$ cat src/rtl/prio_encoder8.sv
// prio_encoder8: sequential 8-to-3 priority encoder.
// Request pulses accumulate in a pending register. The highest-numbered
// pending line is presented as an index under a valid/ack handshake, and
// that line is cleared when the index is acknowledged.
module prio_encoder8 #(
  parameter int unsigned N = 8,
  parameter int unsigned W = 3
) (
  input  logic         clk,
  input  logic         rst_n,
  input  logic [N-1:0] req,
  input  logic         en,
  input  logic         ack,
  output logic [W-1:0] idx,
  output logic         valid,
  output logic [N-1:0] pending,
  output logic         overflow
);

  typedef enum logic {
    IDLE  = 1'b0,
    GRANT = 1'b1
  } state_t;

  state_t       state;
  state_t       state_next;
  logic [W-1:0] idx_next;
  logic [W-1:0] top_idx;
  logic [N-1:0] clr;
  logic [N-1:0] pending_next;
  logic         overflow_hit;

  // A grant is visible exactly while the FSM sits in GRANT.
  assign valid = (state == GRANT);

  // One-hot clear of the acknowledged line; zero when no handshake completes.
  always_comb begin
    clr = '0;
    if (valid && ack) begin
      clr[idx] = 1'b1;
    end
  end

  // Highest set bit of the registered pending vector; later bits override earlier ones.
  always_comb begin
    top_idx = '0;
    for (int unsigned i = 0; i < N; i++) begin
      if (pending[i]) begin
        top_idx = W'(i);
      end
    end
  end

  // Set wins over clear on the same line, so a re-request during ack keeps the line pending.
  always_comb begin
    pending_next = (pending & ~clr) | req;
    overflow_hit = |(req & pending & ~clr);
  end

  // Next-state and next-index logic; a grant is held until acknowledged.
  always_comb begin
    state_next = state;
    idx_next   = idx;
    case (state)
      IDLE: begin
        idx_next = '0;
        if (en && (pending != '0)) begin
          idx_next   = top_idx;
          state_next = GRANT;
        end
      end
      GRANT: begin
        if (ack) begin
          idx_next   = '0;
          state_next = IDLE;
        end
      end
      default: begin
        idx_next   = '0;
        state_next = IDLE;
      end
    endcase
  end

  // State and index registers.
  always_ff @(posedge clk or negedge rst_n) begin
    if (!rst_n) begin
      state <= IDLE;
      idx   <= '0;
    end else begin
      state <= state_next;
      idx   <= idx_next;
    end
  end

  // Pending accumulation and sticky overflow flag.
  always_ff @(posedge clk or negedge rst_n) begin
    if (!rst_n) begin
      pending  <= '0;
      overflow <= 1'b0;
    end else begin
      pending <= pending_next;
      if (overflow_hit) begin
        overflow <= 1'b1;
      end
    end
  end

endmodule

$ cat config.mk
export PLATFORM = ihp-sg13g2
export DESIGN_NAME = prio_encoder8
export DESIGN_NICKNAME = d
export VERILOG_FILES = /design/src/rtl/prio_encoder8.sv
export SDC_FILE = /design/constraint.sdc
export NUM_CORES = 1
export LEC_CHECK = 0
export BUFFER_PORTS_ARGS = -buffer_cell sg13g2_buf_2
export CORE_AREA = 18 18 81 84
export DETAILED_ROUTE_END_ITERATION = 10
export DIE_AREA = 0 0 99 102
export GPL_TIMING_DRIVEN = 0
export REMOVE_ABC_BUFFERS = 1
export SLEW_MARGIN = 10
export SYNTH_ARGS = -nofsm -noshare
export SYNTH_HDL_FRONTEND = slang
export SYNTH_SLANG_ARGS = --single-unit
$ cat constraint.sdc
create_clock -name clk -period 1.9 [get_ports clk]
set_input_delay 0.38 -clock clk [delete_from_list [all_inputs] [get_ports clk]]
set_output_delay 0.38 -clock clk [all_outputs]
set_load 0.05 [all_outputs]
== After elaboration in Yosys (flattened, before gate mapping) ==
Index checks and enable logic that the tools add are counted.

* Register bits: 13

* Order comparisons: 2
* Eq/ne operators: 1
* Muxes and demuxes: 16
* Bitwise operators: 6
* Reduce and logical (&&, ||, !) cells: 5

{| class="wikitable"
|+ Operators by type and width
! cell !! count
|-
| bitwise AND 8 bit || 3
|-
| two-way mux 3 bit || 7
|-
| two-way mux 8 bit || 1
|-
| NOT 8 bit || 1
|-
| OR 8 bit || 1
|-
| nonzero test 8 bit || 1
|-
| OR reduction 8 bit || 1
|-
| case mux 3 bit (2 select lines) || 1
|-
| < comparator 3 x 4 -> 1 bit (second input constant) || 1
|-
| two-way mux 1 bit || 4
|-
| demux 1 bit (select 3 bit) || 1
|-
| >= comparator 3 x 1 -> 1 bit (second input constant) || 1
|-
| logical AND 1 bit || 3
|-
| two-way mux 2 bit || 1
|-
| != test 2 bit (second input constant) || 1
|-
| case mux 1 bit (2 select lines) || 1
|-
| NOT 1 bit || 1
|}

== Depth between registers and ports, before layout ==
Gate-level depths: netlist (run 1).

* Depth in word-level cells: 9
* Mapped depth: 5
* Mapped depth without buffers: 4

== Worst setup path after synthesis (run 1) ==
OpenSTA, ideal clock, no wires.

* Path type: reg-to-reg
* Start point: reg state (netlist: valid)
* End point: reg overflow
* Arrival time: 906 ps
* Required time: 1767 ps
* Setup slack: 861 ps
* Stages on the path, launching flop included: 6
* Buffers on the path: 1
* Cell sequence: dfrbpq_1 > nand3b_1 > buf_4 > o21ai_1 > and4_1 > nand4_1

* Cells in the longest elaborated chain, start to end: 5

{| class="wikitable"
|+ RTL lines
! what !! line !! RTL
|-
| start, declared || 25 || <nowiki>state_t state;</nowiki>
|-
| start signal, assigned || 91 || <nowiki>state <= state_next;</nowiki>
|-
| logical AND 1 bit || 39 || <nowiki>if (valid && ack) begin</nowiki>
|-
| two-way mux 8 bit || 39 ||
|-
| NOT 8 bit || 57 || <nowiki>overflow_hit = |(req & pending & ~clr);</nowiki>
|-
| bitwise AND 8 bit || 57 ||
|-
| OR reduction 8 bit || 57 ||
|-
| end signal, assigned || 100 || <nowiki>overflow <= 1'b0;</nowiki>
|-
| end signal, assigned || 104 || <nowiki>overflow <= 1'b1;</nowiki>
|-
| end, declared || 17 || <nowiki>output logic overflow</nowiki>
|}

No other way between the ends.
A chain may end at the register's enable or synchronous reset.

== Worst setup path after layout (run 1) ==
* Start point: in ack
* End point: reg overflow

* Cells in the longest elaborated chain, start to end: 5

{| class="wikitable"
|+ RTL lines
! what !! line !! RTL
|-
| start, declared || 13 || <nowiki>input logic ack,</nowiki>
|-
| logical AND 1 bit || 39 ||
|-
| two-way mux 8 bit || 39 ||
|-
| NOT 8 bit || 57 ||
|-
| bitwise AND 8 bit || 57 ||
|-
| OR reduction 8 bit || 57 ||
|}

No other way between the ends.

==> results of run 1 <==
-- cells in the mapped netlist (all sizes together) --
library cell and number:
a21o 4, a21oi 4, a221oi 1, a22oi 1, and2 7, and3 1, and4 1, buf 1
dfrbpq 13, inv 2, nand2 3, nand2b 7, nand3 1, nand3b 4, nand4 1, nor2 3
nor2b 2, nor3 2, nor4 2, o21ai 11, or2 3
-- logic make-up (layout without fill, tap and decap cells) --
logic type,after synthesis,after routing
buffers and inverters,3,34
AOI/OAI and AO/OA,21,21
DFF,13,13
and+or+nand+nor,37,37
-- state kept, by name, summed over array words and instances, names as in the netlist --
name,cells
pending,8
idx,3
overflow,1
valid,1
-- power groups by stage --
stage               logic [mW]  clock network, mW  registers [mW]
finish                   0.110             0.0899           0.374
global route             0.120              0.101           0.376
CTS                      0.111             0.0916           0.374
detailed placement       0.110                  0           0.381
global placement        0.0980                  0           0.387
floorplan               0.0385                  0           0.412
-- worst max-delay path: cells and delay by family --
family                 cells  cell delay, ns
buffers and inverters      1            0.07
AO/OA/AOI/OAI              1            0.18
AND/OR/NAND/NOR            3            0.60
-- final timing paths --
path,startpoint,to,slack (ns),cells after the start
worst max-delay path,ack,overflow,0.74,5
worst min-delay path,idx[1],idx[1],0.33,2
worst max register to register,valid,overflow,0.76,4
worst min register to register,idx[1],idx[1],0.33,2
max in group asynchronous,rst_n,idx[0],1.25,2
min in group asynchronous,rst_n,pending[1],0.56,2
-- layout make-up --
class,count,area [µm²],area share [%]
inverter,2,10.9,0.728
clock inverter,1,5.44,0.364
timing repair buffer,28,247,16.5
multi-input combinational,58,568,38.0
sequential,13,637,42.6
clock buffer,3,27.2,1.82
-- metal layers --
layer   GRT usage [%]  vias to the layer above  part of all wire (%)
Metal2           10.6                      270                    58
Metal5              0                        -                     0
Metal4              0                        0                   1.2
Metal3           5.46                       10                    40
Metal1              -                      334                     -
-- per-stage QoR --
step	util (%)	hold WS, ns	instance area [µm²]	instances
floorplan	-	0.441	1220	73
global placement	35.7	0.308	1430	97
detailed placement	36.5	0.297	1460	101
CTS	37.3	0.337	1500	105
global route	37.3	0.337	1500	105
finish	37.3	0.332	1500	105
==> results_dict.tcl, run 1 <==
set metrics [dict create \
    gp_congestion 0.475 \
    synth_area_um2 1230 \
    grt_pass1_vias 644 \
    crit_chain "buf_2, nand3b_1, o21ai_1, and4_1, nand4_1" \
    swShare_pct 23.6 \
    cts.sink_count 13 \
    synth_simple_gate_area_share_pct 28.9 \
    die_w_um 99 \
    n_antenna_cell 0 \
    synth_warnings 1 \
    area_delta_synth_final_pct 21.5 \
    p_int_uw 438 \
    wl_metal4_um 30 \
    grt_max_degree 9 \
    die_area_um2 10100 \
    combPwrFrac_pct 19.1 \
    cts.path.max_buffers 2 \
    viasPerCell 5.85 \
    maxCapViolCount 0 \
    vias 614 \
    cts_tree "built" \
    numCtsBuffers 3 \
    worstSetupEndpointType "flop" \
    nNetsFinal 118 \
    synth_comb_area_leader "simple AND/OR/NAND/NOR gates" \
    start_util_pct 30.7 \
    power.leakage_nw 162 \
    yosysTopAreaCellShare_pct 51.8 \
    ctsResizeCount 0 \
    yosysSeqAreaShare_pct 51.8 \
    synthMuxAreaShare_pct 0 \
    ys_top_cells_by_area "dfrbpq_1 (52%), o21ai_1 (8.1%), and2_1 (5.2%)" \
    fillCellCount 270 \
    synth-seq-cells 13 \
    first_pass_iters 4 \
    switchingPower_uw 136 \
    synthDistinctLibCells 22 \
    num_rows 17 \
    clkLatencyLatePin_ns 0.18 \
    final_cell_mix "buf_2 (27), dfrbpq_1 (13), o21ai_1 (11), nand2b_1 (7), and2_1 (7)" \
    ctsHoldBuffers 0 \
    max_freq_mhz 860 \
    hp-class "flop to flop" \
    finClkSkew_ns 0.00922 \
    fin_crit_sh_pct 61.2 \
    grt_first_pass_wirelength_um 4270 \
    taps 0 \
    crit_required_ns 1.96 \
    p_per_area_nw_per_um2 384 \
    drc 0 \
    syn_avg_cell_area_um2 16.6 \
    final_common_cell "buf_2" \
    post-synth-top-area-cell "dfrbpq_1" \
    preCtsSetupSlack_ns 0.526 \
    status "finished clean" \
    ir_worst_vdd_v 0.00249 \
    avgRoutedWirePerCell_um 24.8 \
    slew_viol_final 0 \
    grt_setup_unrepaired "no" \
    synth-compound-area-share_pct 17.3 \
    antenna_found_initial 0 \
    cts_setup_buffers 0 \
    dpl.hpwl_um 2090 \
    wl_metal3_um 1050 \
    cp_slowest_cell "nand3b_1" \
    postRouteWirelength_um 2610 \
    slowest_delay_ns 0.30 \
    initialDrtViolationCount 92 \
    die_y_um 102 \
    yosys.area_share.xor_xnor_pct 0 \
    p_seq_share_pct 65.2 \
    setup.worst_path.class "primary input to flop" \
    finalCriticalPeriod_ns 1.16 \
    worst_slew_pin_slew_ns 0.339 \
    crit_fanout 8 \
    relSlewSlack_pct 86.5 \
    coreArea_um2 4010 \
    cp.arrival_ns 1.23 \
    path_clk_slew_ns 0.08 \
    clock-root-buffer "buf_2" \
    ios 25 \
    hold_violations 0 \
    drive_gt1_share_pct 26.7 \
    port_buffers 24 \
    antenna_left 0 \
    metal2Wirelength_um 1520 \
    grt_overflow 0 \
    tns_ns 0 \
    power_frac_clock_pct 15.7 \
    drv_fanout 0 \
    start_kind "primary input" \
    fin_ws_ns 0.737 \
    p_total_uw 574 \
    h-tree-depth 1 \
    setup_viol 0 \
    netlist_instances 74 \
    grt_use_total_pct 3.88 \
]
Note: power is estimated with default switching activity, not from simulation.
==> inputs of run 2 (changes only) <==
- clock period: 1.9 -> 1 ns (I/O delays scaled with it)
==> run 2 against run 1 <==
  * Global-route usage about the same
  * Largest cell class unchanged
  * Clock power is 90% higher
  * Critical path depth stayed put
  * Combinational power increased by 100%
  * Worst setup slack got worse by 0.66 ns
  * Via count is 2.0% higher
  * Final cell count increased by 1.9%
  * Die area is the same
  * Sequential power rose by 92%
==> results_dict.tcl, run 2 (synthesized netlist as in run 1, its figures left out) <==
set metrics [dict create \
    cts_tree "built" \
    start_kind "flop" \
    dpl.hpwl_um 2090 \
    relSlewSlack_pct 90.8 \
    largest_reg_flops 8 \
    fin_util_pct 38.6 \
    antenna_left 0 \
    grt_overflow 0 \
    n_antenna_cell 0 \
    hold_violations 0 \
    clock-root-buffer "buf_2" \
    final_cell_mix "buf_2 (27), o21ai_1 (11), dfrbpq_1 (10), nand2b_1 (7), and2_1 (7)" \
    cts.sink_count 13 \
    finalCriticalPeriod_ns 0.926 \
    path_clk_slew_ns 0.08 \
    fin_crit_sh_pct 92.6 \
    area_delta_synth_final_pct 25.8 \
    max_freq_mhz 1080 \
    gp_congestion 0.475 \
    cts.path.max_buffers 2 \
    drv_fanout 0 \
    numCtsBuffers 3 \
    fin_ws_ns 0.0736 \
    setup.worst_path.class "flop to flop" \
    grt_pass1_vias 655 \
    hp-class "primary input to flop" \
    status "finished clean" \
    ir_worst_vdd_v 0.00600 \
    slew_viol_final 0 \
    first_pass_iters 4 \
    initialDrtViolationCount 100 \
    design_area_um2 1550 \
    cp_slowest_cell "dfrbpq_2" \
    ios 25 \
    coreArea_um2 4010 \
    num_rows 17 \
    setup_viol 0 \
    crit_chain "nand3b_1, buf_4, o21ai_1, and4_1, nand4_1" \
    drc 0 \
    grt_use_total_pct 3.87 \
    viasPerCell 5.85 \
    avgRoutedWirePerCell_um 24.5 \
    taps 0 \
    finClkSkew_ns 0.00899 \
    grt_first_pass_wirelength_um 4260 \
    fillCellCount 263 \
    antenna_found_initial 0 \
    nNetsFinal 120 \
    final_common_cell "buf_2" \
    preCtsSetupSlack_ns -0.194 \
    h-tree-depth 1 \
    tns_ns 0 \
    p_per_area_nw_per_um2 718 \
    maxCapViolCount 0 \
    cp.arrival_ns 0.99 \
    grt_max_degree 9 \
    die_area_um2 10100 \
    drive_gt1_share_pct 32.7 \
    worst_slew_pin_slew_ns 0.231 \
    largestRegisters "pending: 8 flops, idx: 3 flops" \
    crit_fanout 8 \
    die_w_um 99 \
    power.leakage_nw 161 \
    postRouteWirelength_um 2620 \
    top_register "pending" \
    slowest_delay_ns 0.22 \
    worstSetupEndpointType "flop" \
    p_total_mw 1.11 \
    vias 626 \
    port_buffers 24 \
    start_util_pct 30.7 \
    die_y_um 102 \
    clkLatencyLatePin_ns 0.18 \
    place_area_um2 1460 \
    crit_required_ns 1.06 \
]
run 2: cell types whose count changed in the layout (fill, tap and decap cells not counted):
| cell | before | now |
|---|---|---|
| buf_1 | 4 | 3 |
| dfrbpq_2 | 0 | 3 |
| buf_4 | 0 | 3 |
| nor4_2 | 0 | 1 |
| dfrbpq_1 | 13 | 10 |
| nor4_1 | 2 | 1 |
run 2: what timing repair did:
| action | in CTS | in global routing |
|---|---|---|
| hold buffers | 0 | 0 |
| setup buffers | 2 | 0 |
| setup endpoints to repair | 1 | 2 |
| gates cloned | 0 | 0 |
| pin swaps | 1 | 0 |
| gates resized for setup | 2 | 6 |
run 2: worst max-delay path, delay by kind of cell (launching register included):
family | cells | cell delay, ns
AO/OA/AOI/OAI | 1 | 0.11
flip-flops | 1 | 0.22
AND/OR/NAND/NOR | 3 | 0.38
buffers and inverters | 1 | 0.11
run 2: cell type report:
cell class                 instances  area [µm²]  share of cell area (%)
clock inverter                     1        5.44                   0.352
multi-input combinational         58         579                    37.4
sequential                        13         642                    41.5
timing repair buffer              30         283                    18.3
clock buffer                       3        27.2                    1.76
inverter                           2        10.9                   0.703
run 2: report_power, final:
part           internal, mW  switching [mW]
clock                0.0634           0.108
combinational        0.0922           0.130
sequential            0.694          0.0233
run 2: stage by stage:
step,hold slack (ns),std cells
6_report,0.173,107
5_1_grt,0.157,107
4_1_cts,0.175,107
3_5_place_dp,0.297,101
3_3_place_gp,0.308,97
2_1_floorplan,0.297,73
run 2: layer usage:
layer,GRT usage [%],routed length (µm)
Metal2,10.5,1500
Metal3,5.46,1080
Metal4,0,45
Metal5,0,0
run 2: path summary, 6_finish.rpt:
kind / slack [ns] / start / endpoint / depth (start not counted)
setup / recovery: 0.07 / valid / overflow / 5
hold / removal: 0.17 / req[1] / pending[1] / 2
setup reg to reg: 0.07 / valid / overflow / 5
hold reg to reg: 0.32 / idx[1] / idx[1] / 2
max in group asynchronous: 0.53 / rst_n / idx[2] / 2
min in group asynchronous: 0.38 / rst_n / pending[1] / 2
==> inputs of run 3 (changes only) <==
- ABC_AREA: default -> 1
==> run 3 against run 2 <==
  * Largest power group unchanged
  * Final cell count up 11%
  * Critical path depth up 1
  * Highest routed layer unchanged
  * Fmax up 6.8%
  * Clock power about the same
  * Synthesized cell count up 20%
  * Combinational power up 71%
  * Utilization down 0.68 points
  * Final area down 1.8%
  * Via count down 3.4%
  * Total power up 23%
==> results_dict.tcl, run 3 <==
set metrics [dict create \
    area_delta_synth_final_pct 21.3 \
    synthDistinctLibCells 17 \
    gp_congestion 0.474 \
    ys_top_cells_by_area "dfrbpq_1 (51%), nand2_1 (12%), nand3_1 (5.8%)" \
    yosysSeqAreaShare_pct 50.8 \
    grt_first_pass_wirelength_um 4020 \
    die_w_um 99 \
    grt_pass1_vias 630 \
    wl_metal4_um 33 \
    status "finished clean" \
    whs_ns 0.187 \
    path_clk_slew_ns 0.07 \
    die_y_um 102 \
    netlist_instances 89 \
    largestRegisters "pending: 8 flops, idx: 3 flops" \
    yosysTopAreaCellShare_pct 50.8 \
    final_common_cell "buf_2" \
    wl_metal3_um 945 \
    synth_warnings 1 \
    num_rows 17 \
    ir_worst_vdd_v 0.00256 \
    crit_required_ns 1.07 \
    maxCapViolCount 0 \
    hp-class "primary input to flop" \
    slew_viol_final 0 \
    largest_reg_flops 8 \
    avgRoutedWirePerCell_um 20.5 \
    antenna_left 0 \
    numCtsBuffers 3 \
    syn_avg_cell_area_um2 14.1 \
    design_area_um2 1520 \
    critPathBufInv 0 \
    die_area_um2 10100 \
    dpl.hpwl_um 2100 \
    fin_crit_sh_pct 86.7 \
    drive_gt1_share_pct 27.7 \
    worst_slew_pin_slew_ns 0.226 \
    port_buffers 24 \
    drv_fanout 0 \
    grt_setup_unrepaired "no" \
    drc 0 \
    setup.worst_path.class "flop to flop" \
    coreArea_um2 4010 \
    slowest_delay_ns 0.26 \
    cts.path.max_buffers 2 \
    start_util_pct 31.3 \
    crit_fanout 6 \
    metal2Wirelength_um 1460 \
    antenna_found_initial 0 \
    p_total_mw 1.36 \
    synth-seq-cells 13 \
    vias 605 \
    cp.arrival_ns 0.94 \
    cts_setup_buffers 0 \
    h-tree-depth 1 \
    power.leakage_nw 160 \
    start_kind "flop" \
    cp_slowest_cell "dfrbpq_1" \
    worst_path_dominant_cell_family "simple AND/OR/NAND/NOR gates" \
    first_pass_iters 4 \
    finalCriticalPeriod_ns 0.867 \
    synth_area_um2 1250 \
    grt_max_degree 9 \
    grt_overflow 0 \
    p_per_area_nw_per_um2 897 \
    relSlewSlack_pct 91.0 \
    synth_commonest_cells "nand2_1 (20), dfrbpq_1 (13), inv_1 (12), nand3_1 (8), nor2_1 (8)" \
    final_cell_mix "buf_2 (27), nand2_1 (20), inv_1 (13), dfrbpq_1 (12)" \
    viasPerCell 5.08 \
    initialDrtViolationCount 37 \
    grt_use_total_pct 3.79 \
    ios 25 \
    top_register "pending" \
    synth.most_common_cell "nand2_1" \
    post-synth-top-area-cell "dfrbpq_1" \
    max_freq_mhz 1150 \
    tns_ns 0 \
    cts_tree "built" \
    taps 0 \
    cts.sink_count 13 \
    crit_chain "nand2_1, nor2_1, nor3_1, nor2_1, nor2b_1, nand2_1" \
    hold_violations 0 \
    nNetsFinal 132 \
    place_area_um2 1490 \
    setup_viol 0 \
    clkLatencyLatePin_ns 0.17 \
    postRouteWirelength_um 2440 \
    worstSetupEndpointType "flop" \
    clock-root-buffer "buf_2" \
    n_antenna_cell 0 \
    finClkSkew_ns 0.000871 \
    yosys_most_used_dff "dfrbpq_1" \
]
-- run 3: cell count changes in the layout (fill, tap and decap cells not counted), moves of 3 or more --
cell      change
inv_1        +10
nand2b_1      -6
nand3b_1      -3
nor2_1        +5
buf_4         -3
nand3_1       +7
nand2_1      +17
and2_1        -7
o21ai_1       -5
-- run 3: area by class of cell --
| cell class | count | area, µm² |
|---|---|---|
| Fill cell | 272 | 2490 |
| Sequential cell | 13 | 639 |
| Multi-Input combinational cell | 62 | 530 |
| Timing Repair Buffer | 26 | 232 |
| Inverter | 14 | 87.1 |
| Clock buffer | 3 | 27.2 |
| Clock inverter | 1 | 5.44 |
-- run 3: cells by family after synthesis --
logic type | synth area share [%]
AOI/OAI and AO/OA | 9.99
buffers and inverters | 6.95
DFF | 50.8
and+or+nand+nor | 32.3
-- run 3: power breakdown --
group,internal (mW),switching [mW]
logic,0.126,0.255
clock network,0.0634,0.106
registers,0.752,0.0627
total,0.941,0.423
-- run 3: worst reg2reg max path, stage delays in order, from the launching register on --
cell and delay [ns]:
dfrbpq_1 0.26, nand2_1 0.10, nor2_1 0.11, nor3_1 0.06
nor2_1 0.07, nor2b_1 0.11, nand2_1 0.05
-- run 3: worst paths after layout --
| kind | from | to | slack [ns] | cells past startpoint |
|---|---|---|---|---|
| hold / removal | req[4] | pending[4] | 0.19 | 2 |
| hold reg to reg | valid | idx[0] | 0.36 | 2 |
| min in group asynchronous | rst_n | idx[2] | 0.37 | 2 |
| setup reg to reg | idx[1] | overflow | 0.13 | 6 |
| setup / recovery | idx[1] | overflow | 0.13 | 6 |
| max in group asynchronous | rst_n | idx[1] | 0.53 | 2 |
-- run 3: repair_timing --
item	4_1_cts	5_1_grt
gates resized for setup	0	1
hold buffers	0	0
endpoints found under the setup margin	0	1
-- run 3: through the flow --
step | instances | setup slack [ns] | utilization (%)
after floorplan | 89 | 0.0599 | -
after global placement | 113 | 0.112 | 36.7
final | 119 | 0.133 | 37.9
after detailed placement | 115 | 0.0952 | 37.1
after CTS | 119 | 0.0982 | 37.9
after global routing | 119 | 0.0201 | 37.9
-- run 3: routing by layer --
metal,track usage (%),up-vias,part of all wire [%]
Metal2,10.7,246,60
Metal4,0,0,1.4
Metal5,0,-,0
Metal1,-,353,-
Metal3,5.05,6,39
